<file path="src/rtl/reg_xfer_seq.sv">
// rtl/reg_xfer_seq.sv - register transfer sequencer (MOV / ALU) driving shared-bus asserts and register loads
// Optional build macro: REG_XFER_SEQ_STRETCH_EN (two-cycle SETUP for slower bus settling).
module reg_xfer_seq #(
   parameter int DELAY_RISE = 0,
   parameter int DELAY_FALL = 0
) (
   input  logic       CLK,
   input  logic       RST_bar,
   input  logic       REQ,
   input  logic [1:0] OP,
   input  logic [1:0] SRC,
   input  logic [1:0] SRC_B,
   input  logic [1:0] DST,
   output logic [3:0] ASSERT_MAIN_bar,
   output logic [3:0] ASSERT_LHS_bar,
   output logic [3:0] ASSERT_RHS_bar,
   output logic [3:0] LOAD,
   output logic       ALU_ASSERT_MAIN_bar,
   output logic       BUSY,
   output logic       ACK,
   output logic       ERR
);

   // Rise/fall delays annotate the timing model only; the logic ignores them.
   if (DELAY_RISE < 0 || DELAY_FALL < 0) begin : g_negative_delay
   end

`ifdef REG_XFER_SEQ_STRETCH_EN
   localparam logic SETUP_EXTRA = 1'b1;
`else
   localparam logic SETUP_EXTRA = 1'b0;
`endif

   typedef enum logic [1:0] {S_IDLE, S_SETUP, S_LOAD, S_HOLD} state_t;

   typedef struct packed {
      logic [3:0] main_n;
      logic [3:0] lhs_n;
      logic [3:0] rhs_n;
      logic       alu_n;
   } en_t;

   localparam en_t EN_IDLE = '{main_n: 4'hF, lhs_n: 4'hF, rhs_n: 4'hF, alu_n: 1'b1};

   function automatic en_t f_enables(input logic is_alu, input logic [1:0] src,
                                     input logic [1:0] src_b, input logic [1:0] dst);
      en_t e;
      e = EN_IDLE;
      if (is_alu) begin
         e.lhs_n = ~(4'b0001 << src);
         e.rhs_n = ~(4'b0001 << src_b);
         e.alu_n = 1'b0;
      end else if (src != dst) begin
         e.main_n = ~(4'b0001 << src);
      end
      return e;
   endfunction

   // A MOV onto itself keeps its timing slot but touches nothing.
   function automatic logic [3:0] f_load(input logic is_alu, input logic [1:0] src,
                                         input logic [1:0] dst);
      if (!is_alu && src == dst) return 4'h0;
      return 4'b0001 << dst;
   endfunction

   state_t     r_state;
   logic       r_is_alu;
   logic [1:0] r_src;
   logic [1:0] r_src_b;
   logic [1:0] r_dst;
   logic       r_setup_extra;
   en_t        r_en;
   logic [3:0] r_load;
   logic       r_busy;
   logic       r_ack;
   logic       r_err;

   logic w_is_alu;
   logic w_op_valid;
   logic w_hazard;
   logic w_accept;
   logic w_reject;

   assign w_is_alu   = (OP == 2'b01);
   assign w_op_valid = (OP[1] == 1'b0);
   // ALU writing one of its own operands would loop through the transparent latch.
   assign w_hazard   = w_is_alu && (DST == SRC || DST == SRC_B);
   assign w_accept   = REQ && w_op_valid && !w_hazard;
   assign w_reject   = REQ && (!w_op_valid || w_hazard);

   always_ff @(posedge CLK) begin
      if (!RST_bar) begin
         r_state       <= S_IDLE;
         r_is_alu      <= 1'b0;
         r_src         <= 2'd0;
         r_src_b       <= 2'd0;
         r_dst         <= 2'd0;
         r_setup_extra <= 1'b0;
         r_en          <= EN_IDLE;
         r_load        <= 4'h0;
         r_busy        <= 1'b0;
         r_ack         <= 1'b0;
         r_err         <= 1'b0;
      end else begin
         r_ack  <= 1'b0;
         r_err  <= 1'b0;
         r_load <= 4'h0;
         case (r_state)
            S_IDLE: begin
               r_en   <= EN_IDLE;
               r_busy <= 1'b0;
               if (w_accept) begin
                  r_state       <= S_SETUP;
                  r_is_alu      <= w_is_alu;
                  r_src         <= SRC;
                  r_src_b       <= SRC_B;
                  r_dst         <= DST;
                  r_setup_extra <= SETUP_EXTRA;
                  r_busy        <= 1'b1;
                  r_en          <= f_enables(w_is_alu, SRC, SRC_B, DST);
               end else if (w_reject) begin
                  r_err <= 1'b1;
               end
            end
            S_SETUP: begin
               r_en <= f_enables(r_is_alu, r_src, r_src_b, r_dst);
               if (r_setup_extra) begin
                  r_setup_extra <= 1'b0;
               end else begin
                  r_state <= S_LOAD;
                  r_load  <= f_load(r_is_alu, r_src, r_dst);
               end
            end
            S_LOAD: begin
               r_en    <= f_enables(r_is_alu, r_src, r_src_b, r_dst);
               r_state <= S_HOLD;
               r_ack   <= 1'b1;
            end
            S_HOLD: begin
               r_en    <= EN_IDLE;
               r_busy  <= 1'b0;
               r_state <= S_IDLE;
            end
            default: r_state <= S_IDLE;
         endcase
      end
   end

   assign ASSERT_MAIN_bar     = r_en.main_n;
   assign ASSERT_LHS_bar      = r_en.lhs_n;
   assign ASSERT_RHS_bar      = r_en.rhs_n;
   assign ALU_ASSERT_MAIN_bar = r_en.alu_n;
   assign LOAD                = r_load;
   assign BUSY                = r_busy;
   assign ACK                 = r_ack;
   assign ERR                 = r_err;

endmodule

</file>
<file path="config.mk">
export PLATFORM = ihp-sg13g2
export DESIGN_NAME = reg_xfer_seq
export DESIGN_NICKNAME = d
export VERILOG_FILES = /design/src/rtl/reg_xfer_seq.sv
export SDC_FILE = /design/constraint.sdc
export NUM_CORES = 1
export LEC_CHECK = 0
export BUFFER_PORTS_ARGS = -buffer_cell sg13g2_buf_2
export CAP_MARGIN = 25
export CORE_MARGIN = 20
export CORE_UTILIZATION = 60
export DETAILED_ROUTE_END_ITERATION = 8
export PLACE_DENSITY_LB_ADDON = 0.25
export SKIP_CTS_REPAIR_TIMING = 1
export SYNTH_ARGS = -nofsm -noshare
export SYNTH_HDL_FRONTEND = slang
export SYNTH_SLANG_ARGS = --single-unit
export TNS_END_PERCENT = 10
</file>
<file path="constraint.sdc">
create_clock -name CLK -period 2.65 [get_ports CLK]
set_input_delay 0 -clock CLK [delete_from_list [all_inputs] [get_ports CLK]]
set_output_delay 0 -clock CLK [all_outputs]
set_load 0.005 [all_outputs]
</file>
==> metrics.cfg, run 1 <==
[job]
maxCapViolCount=0

[timing]
setup_slack_ns=1.38
fin_tns_setup_ns=0
layout_min_cycle_time_ns=1.27
fin_crit_sh=0.480
fmax_ghz=0.787
slew_viol_final=0
rsz0062_at_grt=false
drv_fanout=0
setup_viol_count_final=0
relSlewSlack=0.878
worstMarginPinSlew_ns=0.305
finalHoldViolations=0
worst_clock_skew_ns=0.00420

[power]
switching_share=0.215
power_frac_clock=0.218
p_sw_uw=226
vdd_drop_max_mv=5.04
p_per_area_nw_per_um2=287
p_int_uw=824
seq_power_share=0.612
p_leak_nw=88.5
combPwrFrac=0.170

[detailed_routing]
drc=0
routed_wirelength_mm=6.02
drtIter0Drc=177
wl_per_cell_um=22.6
first_pass_iters=4
ant_nets=0
routed_via_density=6.17
vias=1641

[die]
coreArea_sq_um=4800
start_util=0.627
row_count=18
ios=31
die-area_sq_um=12300
tap_cells=0
die_w_um=111
fp.dieH_um=111

[yosys]
ys_seq_area_frac=0.472
synth_top_area_cell=dfrbpq_1
synth_top_area_frac=0.472
mappedNetlistArea_sq_um=3010
ys.flop_type=dfrbpq_1
yosys_register_bits=29
ys_types=28
syn_avg_cell_area_sq_um=15.8
synth_most_common_cell=dfrbpq_1
yosys_warnings=1
synth_common_cells=29 x dfrbpq_1, 21 x nand4_1, 17 x o21ai_1
synthTopCellsByArea=dfrbpq_1 47%, nand4_1 7.6%, o21ai_1 5.1%
synthCells=191

[global_route]
grt_start_max_net_pins=9
use_metal2=0.200
busiest_layer=Metal2
gr-usage-metal3=0.0921
antenna_found_initial=0
metal4_usage=0.00751
overflow=0
grt_pass1_wl_mm=9.53
grt_pass1_vias=1519
track_usage=0.0710

[clock_network]
tritoncts=built
cts_buffer_depth=2
clk_pin_slew_ns=0.04
htree_levels=3
cts_made_buffers=9
clockRootBuffer=buf_4
clock-sinks=29
insertion_delay_ns=0.21

[final_layout]
fin_util=0.762
drive_gt1_frac=0.158
synthToLayoutAreaGrowth_pct=21.4
num_antenna_cells=0
final_nets=276
fillerInstances=231

[placed_design]
post-place-ws_ns=1.43
dpl.hpwl_mm=4.73
finalWeightedCongestion=0.522
port_buffers=30

[setup_path]
startpoint_type=input port
arrival_ns=1.36
crit_path_end_kind=flip-flop
critPathKind=input port to flip-flop
crit_required_ns=2.74
critPathMaxFanout=7

[worst_hold_path]
worstHoldPathType=input port to flip-flop

[status]
status=finished clean

## worst max-delay path, stage by stage
cell	delay (ns)
dlygate4sd3_1	0.34
buf_2	0.10
nor2b_2	0.17
and2_1	0.18
buf_1	0.15
buf_1	0.17
nand4_1	0.17
nand4_1	0.08
## layout make-up
cell class / count / area [sq um] / share of cell area
Inverter: 7 / 43.5 / 0.0119
Tie cell: 29 / 210 / 0.0575
Clock buffer: 9 / 131 / 0.0357
Clock inverter: 3 / 16.3 / 0.00446
Sequential cell: 29 / 1420 / 0.388
Timing Repair Buffer: 51 / 443 / 0.121
Multi-Input combinational cell: 138 / 1390 / 0.381
## kinds of logic (layout without fill, tap and decap cells)
group | after synthesis | count (layout) | share of synthesized area
AO/OA/AOI/OAI | 34 | 34 | 0.107
XOR/XNOR | 5 | 5 | 0.0241
buffers and inverters | 23 | 70 | 0.0633
AND/OR/NAND/NOR | 99 | 99 | 0.332
flip-flops | 29 | 29 | 0.472
other | 1 | 29 | 0.00241
## power by group through the flow
stage / clock [mW] / sequential (mW) / combinational, mW
floorplan: 0 / 0.644 / 0.115
global placement: 0 / 0.646 / 0.165
detailed placement: 0 / 0.648 / 0.173
CTS: 0.235 / 0.642 / 0.174
global route: 0.253 / 0.645 / 0.198
finish: 0.229 / 0.642 / 0.179
## stage by stage
stage	hold WS (ns)	cells	instance area (sq um)	power, mW
5_1_grt	0.0545	266	3660	1.10
6_report	0.0672	266	3660	1.05
3_5_place_dp	0.194	252	3480	0.821
4_1_cts	-0.0339	264	3630	1.05
2_1_floorplan	0.0938	219	3220	0.760
3_3_place_gp	0.192	252	3480	0.812
## sequential cells by signal, summed over array words and instances (netlist names)
register and cells:
ALU_ASSERT_MAIN_bar 1, ASSERT_MAIN_bar 4, BUSY 1, ASSERT_LHS_bar 4
r_dst 2, ERR 1, r_is_alu 1, LOAD 4
r_state 2, r_src 2, ACK 1, ASSERT_RHS_bar 4
r_src_b 2
## final timing paths
path                                         startpoint                      end  slack [ns]  depth (start not counted)
worst max register to register  r_state[0]$_SDFFE_PN0P_  r_src_b[1]$_SDFFE_PN0P_        1.38                          6
worst max-delay path                                REQ  r_src_b[1]$_SDFFE_PN0P_        1.38                          8
worst min register to register        BUSY$_SDFFE_PN0P_        BUSY$_SDFFE_PN0P_        0.31                          2
worst min-delay path                              OP[1]  r_state[0]$_SDFFE_PN0P_        0.07                          4
## cell usage in the layout (no fill, tap or decap), drive strengths merged
master | synthesis | layout
nor3 | 4 | 4
nor2 | 9 | 9
a22oi | 3 | 3
dlygate4sd3 | 0 | 2
or2 | 6 | 6
and4 | 5 | 5
nand4 | 21 | 21
buf | 16 | 58
nand2 | 8 | 8
a21oi | 12 | 12
nand3 | 13 | 13
and2 | 2 | 2
dfrbpq | 29 | 29
xor2 | 1 | 1
o21ai | 17 | 17
nand3b | 11 | 11
or4 | 2 | 2
tiehi | 1 | 29
inv | 7 | 10
nand2b | 7 | 7
nor2b | 6 | 6
nor4 | 5 | 5
xnor2 | 4 | 4
a21o | 2 | 2
## per-layer routing
metal | up-vias | wire length [um] | part of all wire
Metal1 | 828 | - | -
Metal2 | 726 | 3140 | 0.52
Metal3 | 87 | 2350 | 0.39
Metal4 | 0 | 534 | 0.089
Metal5 | - | 0 | 0
Power figures use the tool's default switching activity.
==> run 2: changes to the inputs <==
--- a/config.mk
+++ b/config.mk
@@ -8,7 +8,7 @@
 export BUFFER_PORTS_ARGS = -buffer_cell sg13g2_buf_2
 export CAP_MARGIN = 25
 export CORE_MARGIN = 20
-export CORE_UTILIZATION = 60
+export CORE_UTILIZATION = 51
 export DETAILED_ROUTE_END_ITERATION = 8
 export PLACE_DENSITY_LB_ADDON = 0.25
 export SKIP_CTS_REPAIR_TIMING = 1
==> constraint.sdc (replaced) <==
create_clock -name CLK -period 1.1 [get_ports CLK]
set_input_delay 0 -clock CLK [delete_from_list [all_inputs] [get_ports CLK]]
set_output_delay 0 -clock CLK [all_outputs]
set_load 0.005 [all_outputs]
==> run 2 against run 1 <==
  * Setup slack got worse by 1.3 ns
  * First-iteration DRC count fell by 40%
  * Clock skew barely moved
  * Sequential share of layout area fell by 0.48 points
  * Core utilization fell by 8.6 points
  * Clock power rose by 140%
  * Cell count rose by 2.3%
  * Die area rose by 11%
  * Critical path type is now flip-flop to flip-flop
  * Largest cell class unchanged
==> metrics.cfg, run 2 (synthesized netlist as in run 1, its figures left out) <==
[status]
status=finished clean

[clock_network]
insertion_delay_ns=0.22  ; about the same
tritoncts=built
clk_pin_slew_ns=0.04  ; about the same
cts_buffer_depth=2  ; unchanged
htree_levels=3  ; unchanged
clock-sinks=29  ; unchanged
cts_made_buffers=9  ; unchanged
clockRootBuffer=buf_4

[detailed_routing]
wl_metal4_um=176  ; -67%
wl_metal2_mm=3.01  ; -4.3%
wl_per_cell_um=20.6  ; -8.9%
wl_metal3_mm=2.42  ; +3.4%
drtIter0Drc=106  ; -40%
drc=0  ; unchanged
routed_via_density=5.79  ; -6.1%
routed_wirelength_mm=5.61  ; -6.8%
first_pass_iters=4  ; unchanged
ant_nets=0  ; unchanged
vias=1575  ; -4.0%

[final_layout]
final_nets=282  ; +2.2%
final_common_cell=buf_2
num_antenna_cells=0  ; unchanged
synthToLayoutAreaGrowth_pct=23.0
multi_input_area_sq_um=1390  ; unchanged
drive_gt1_frac=0.158  ; +0.000193
ff_latch_area_sq_um=1420  ; unchanged
mostFrequentLayoutCells=31 x buf_2, 29 x dfrbpq_1, 29 x tiehi
fillerInstances=290  ; +26%

[placed_design]
finalWeightedCongestion=0.490  ; -6.2%
port_buffers=30  ; unchanged
dpl.hpwl_mm=4.35  ; -8.2%

[setup_path]
critPathKind=flip-flop to flip-flop
arrival_ns=1.07  ; -0.29 ns
crit_path_end_kind=flip-flop
crit_required_ns=1.20  ; -1.54 ns
critPathMaxFanout=8  ; +1
startpoint_type=flip-flop

[timing]
worst_clock_skew_ns=0.00432  ; +0.000126 ns
worstMarginPinSlew_ns=0.213  ; -0.0918 ns
finalHoldViolations=0  ; unchanged
slew_viol_final=0  ; unchanged
layout_min_cycle_time_ns=0.972
whs_ns=0.0429  ; -0.0243 ns
drv_fanout=0  ; unchanged
fin_crit_sh=0.883
relSlewSlack=0.915  ; +0.0366
rsz0062_at_grt=false
fin_tns_setup_ns=0  ; unchanged
fmax_ghz=1.03
setup_viol_count_final=0  ; unchanged

[power]
combPwrFrac=0.172  ; +0.002
switching_share=0.212  ; -0.00310
seq_power_share=0.611  ; about the same
p_per_area_nw_per_um2=684  ; +140%
vdd_drop_max_mv=6.07  ; +21%
p_leak_nw=126  ; +42%
p_int_mw=1.99  ; +140%
power_frac_clock=0.218  ; about the same
p_sw_uw=537  ; +140%

[die]
die-area_sq_um=13700  ; +11%
start_util=0.549  ; -0.0779
tap_cells=0  ; unchanged
ios=31  ; unchanged
row_count=19  ; +1
die_w_um=117  ; +5.4%
coreArea_sq_um=5480  ; +14%
fp.dieH_um=117  ; +5.4%

[global_route]
grt_start_max_net_pins=9  ; unchanged
antenna_found_initial=0  ; unchanged
grt_pass1_vias=1463  ; -3.7%
grt_pass1_wl_mm=8.74  ; -8.2%
track_usage=0.0581  ; -0.0130
overflow=0  ; unchanged

[worst_hold_path]
worstHoldPathType=input port to flip-flop

[job]
maxCapViolCount=0  ; unchanged

==> run 2: cell count changes in the layout (fill, tap and decap cells not counted), sizes merged <==
cell	previous run	this run
buf	58	64
==> run 2: path summary, 6_finish.rpt <==
kind                                         startpoint                    end  slack [ns]  depth (start not counted)
worst max-delay path            r_state[1]$_SDFFE_PN0P_  r_dst[1]$_SDFFE_PN0P_        0.13                          5
worst min-delay path                             DST[0]  r_dst[0]$_SDFFE_PN0P_        0.04                          3
worst max register to register  r_state[1]$_SDFFE_PN0P_  r_dst[1]$_SDFFE_PN0P_        0.13                          5
worst min register to register        BUSY$_SDFFE_PN0P_      BUSY$_SDFFE_PN0P_        0.31                          2
==> run 2: layout make-up <==
class,instances,share of cell area
Sequential cell,29,0.384
Multi-Input combinational cell,138,0.376
Timing Repair Buffer,57,0.132
Tie cell,29,0.0568
Clock buffer,9,0.0353
Inverter,7,0.0118
Clock inverter,3,0.00441
==> run 2: metal layers <==
metal | share of wire | global-route usage | up-vias
Metal1 | - | - | 849
Metal2 | 0.54 | 0.143 | 679
Metal3 | 0.43 | 0.0937 | 45
Metal4 | 0.031 | 0.00207 | 2
Metal5 | 0.00036 | 0 | -
==> run 2: through the flow <==
| step | instances | power [mW] | instance area, sq um | worst slack, ns | util |
|---|---|---|---|---|---|
| after floorplan | 219 | 1.83 | 3220 | 0.266 | - |
| after global placement | 258 | 1.98 | 3520 | 0.165 | 0.643 |
| after detailed placement | 258 | 1.99 | 3520 | 0.135 | 0.643 |
| after CTS | 270 | 2.54 | 3670 | 0.127 | 0.670 |
| after global routing | 272 | 2.65 | 3700 | 0.0383 | 0.676 |
| final | 272 | 2.53 | 3700 | 0.128 | 0.676 |
==> run 2: power groups by stage <==
stage / Combinational, mW / Sequential (mW) / Clock (mW)
2_1_floorplan: 0.278 / 1.55 / 0
3_5_place_dp: 0.426 / 1.56 / 0
5_1_grt: 0.481 / 1.55 / 0.618
4_1_cts: 0.427 / 1.55 / 0.568
6_report: 0.435 / 1.55 / 0.551
3_3_place_gp: 0.420 / 1.56 / 0
==> run 2: worst max-delay path, stage by stage (launching register included) <==
cell and delay (ns):
dfrbpq_1 0.21, nor2_1 0.09, and2_1 0.16, buf_1 0.17
nand4_1 0.15, nand4_1 0.07
==> run 3: changes to the inputs <==
--- a/config.mk
+++ b/config.mk
@@ -7,8 +7,7 @@
 export LEC_CHECK = 0
 export BUFFER_PORTS_ARGS = -buffer_cell sg13g2_buf_2
 export CAP_MARGIN = 25
-export CORE_MARGIN = 20
-export CORE_UTILIZATION = 51
+export CORE_UTILIZATION = 60
 export DETAILED_ROUTE_END_ITERATION = 8
 export PLACE_DENSITY_LB_ADDON = 0.25
 export SKIP_CTS_REPAIR_TIMING = 1
==> constraint.sdc (replaced) <==
create_clock -name CLK -period 1.2 [get_ports CLK]
set_input_delay 0 -clock CLK [delete_from_list [all_inputs] [get_ports CLK]]
set_output_delay 0 -clock CLK [all_outputs]
set_load 0.005 [all_outputs]
==> run 3 against run 2 <==
  * Die area fell by 18%
  * Sequential power down 8%
  * Power shrank 7.5%
  * Critical endpoint is now r_dst[0]$_SDFFE_PN0P_
  * Global-route usage is 2.0 points higher
  * Register-to-register slack better by 0.04 ns
  * Core utilization is 9.0 points higher
==> metrics.cfg, run 3 (synthesized netlist as in run 1, its figures left out) <==
[status]
status=finished clean

[detailed_routing]
wl_metal2_mm=3.04  ; +0.93%
drc=0  ; unchanged
ant_nets=0  ; unchanged
wl_metal3_mm=2.46  ; +1.3%
vias=1670  ; +6.0%
routed_via_density=6.23  ; +7.6%
wl_per_cell_um=22.3  ; +7.8%
routed_wirelength_mm=5.96  ; +6.3%
wl_metal4_um=471  ; +170%
first_pass_iters=4  ; unchanged
drtIter0Drc=173  ; +63%

[clock_network]
clk_pin_slew_ns=0.04  ; about the same
insertion_delay_ns=0.22  ; about the same
cts_buffer_depth=2  ; unchanged
htree_levels=3  ; unchanged
clock-sinks=29  ; unchanged
clockRootBuffer=buf_4
tritoncts=built
cts_made_buffers=9  ; unchanged

[worst_hold_path]
hp-start=DST[1]
whs_endpoint=r_dst[1]$_SDFFE_PN0P_
min_path_cells=3  ; unchanged
worstHoldPathType=input port to flip-flop

[setup_path]
timing.rr.start=r_state[0]$_SDFFE_PN0P_
critPathMaxFanout=8  ; unchanged
path_cells=dlygate4sd3_1 > buf_2 > nor2b_2 > and2_1 > buf_1 > nand4_1 > nand4_1
crit_family=buffers and inverters
reg2reg_slack_ns=0.17  ; +0.04 ns
startpoint_type=input port
cpPeakStageDelay_ns=0.35  ; +0.14 ns
crit_required_ns=1.29  ; +0.09 ns
cp_common_cell=nand4_1
r2r_cells=5  ; unchanged
critPathKind=input port to flip-flop
arrival_ns=1.17  ; +0.10 ns
worst-path-buf-inv=3  ; +2
crit_path_end_kind=flip-flop
rr_endpoint=r_dst[0]$_SDFFE_PN0P_
slowest_stage=dlygate4sd3_1

[placed_design]
finalWeightedCongestion=0.551  ; +13%
dpl.hpwl_mm=4.69  ; +7.9%
port_buffers=30  ; unchanged

[timing]
finalHoldViolations=0  ; unchanged
worstMarginPinSlew_ns=0.300  ; +0.0864 ns
rsz0062_at_grt=false
fin_crit_sh=0.902
relSlewSlack=0.880  ; -0.0344
layout_min_cycle_time_ns=1.08
worst_clock_skew_ns=0.00813  ; +0.00381 ns
setup_viol_count_final=0  ; unchanged
fmax_ghz=0.924
drv_fanout=0  ; unchanged
fin_tns_setup_ns=0  ; unchanged
slew_viol_final=0  ; unchanged

[die]
tap_cells=0  ; unchanged
fp.dieH_um=106  ; -9.4%
die-area_sq_um=11200  ; -18%
row_count=18  ; -1
ios=31  ; unchanged
start_util=0.627  ; +0.0779
die_w_um=106  ; -9.4%
coreArea_sq_um=4800  ; -12%

[final_layout]
fin_util=0.766  ; +0.0905
final_common_cell=buf_2
mostFrequentLayoutCells=33 x buf_2, 29 x dfrbpq_1, 29 x tiehi
drive_gt1_frac=0.168  ; +0.00982
final_nets=278  ; -1.4%
num_antenna_cells=0  ; unchanged
synthToLayoutAreaGrowth_pct=22.1
fillerInstances=231  ; -20%

[global_route]
grt_pass1_wl_mm=9.40  ; +7.6%
grt_pass1_vias=1547  ; +5.7%
track_usage=0.0778  ; +0.0198
overflow=0  ; unchanged
antenna_found_initial=0  ; unchanged
grt_start_max_net_pins=9  ; unchanged

[job]
maxCapViolCount=0  ; unchanged

[power]
total_power_mw=2.34  ; -7.5%
p_per_area_nw_per_um2=637  ; -6.9%
p_sw_uw=514  ; -4.4%
switching_share=0.219  ; +0.00727
p_leak_nw=85.0  ; -32%
vdd_drop_max_mv=7.43  ; +22%
seq_power_share=0.608  ; -0.003
power_frac_clock=0.223  ; +0.005
p_int_mw=1.83  ; -8.4%
combPwrFrac=0.169  ; -0.003

run 3: worst max path at each step:
stage / from / to / slack [ns] / depth (start not counted)
floorplan: r_state[0]$_SDFFE_PN0P_ / BUSY$_SDFFE_PN0P_ / 0.37 / 4
global placement: SRC[0] / ASSERT_LHS_bar[0]$_SDFF_PN1_ / 0.22 / 6
detailed placement: SRC[0] / ASSERT_LHS_bar[3]$_SDFF_PN1_ / 0.17 / 6
CTS: r_state[0]$_SDFFE_PN0P_ / r_dst[0]$_SDFFE_PN0P_ / 0.19 / 5
global route: REQ / r_dst[1]$_SDFFE_PN0P_ / 0.06 / 7
finish: REQ / r_dst[0]$_SDFFE_PN0P_ / 0.12 / 7
run 3: routing by layer:
layer   vias up  share of wire  GRT usage
Metal1      836              -          -
Metal2      732           0.51      0.212
Metal3      102           0.41      0.110
Metal4        0          0.079    0.00263
Metal5        -              0          0
run 3: power groups by stage:
| stage | sequential [mW] | combinational (mW) | clock, mW |
|---|---|---|---|
| 3_3_place_gp | 1.43 | 0.373 | 0 |
| 5_1_grt | 1.43 | 0.440 | 0.575 |
| 6_report | 1.42 | 0.396 | 0.522 |
| 3_5_place_dp | 1.44 | 0.388 | 0 |
| 4_1_cts | 1.42 | 0.388 | 0.532 |
| 2_1_floorplan | 1.42 | 0.255 | 0 |
run 3: area by class of cell:
class	instances	area, sq um	share of cell area
Multi-Input combinational cell	138	1390	0.379
Sequential cell	29	1420	0.386
Tie cell	29	210	0.0572
Clock inverter	3	16.3	0.00444
Inverter	7	43.5	0.0118
Clock buffer	9	131	0.0355
Timing Repair Buffer	53	463	0.126
run 3: per-stage QoR:
stage | cells | area (sq um) | hold slack (ns) | setup slack [ns]
floorplan | 219 | 3220 | 0.0938 | 0.366
global placement | 254 | 3500 | 0.199 | 0.221
detailed placement | 254 | 3500 | 0.201 | 0.168
CTS | 266 | 3650 | -0.0277 | 0.193
global route | 268 | 3680 | 0.0615 | 0.0573
finish | 268 | 3680 | 0.0476 | 0.118
run 3: worst min-delay path: cells and delay by family:
kind | cells | cell delay (ns)
simple gates | 2 | 0.13
buf+inv | 1 | 0.08
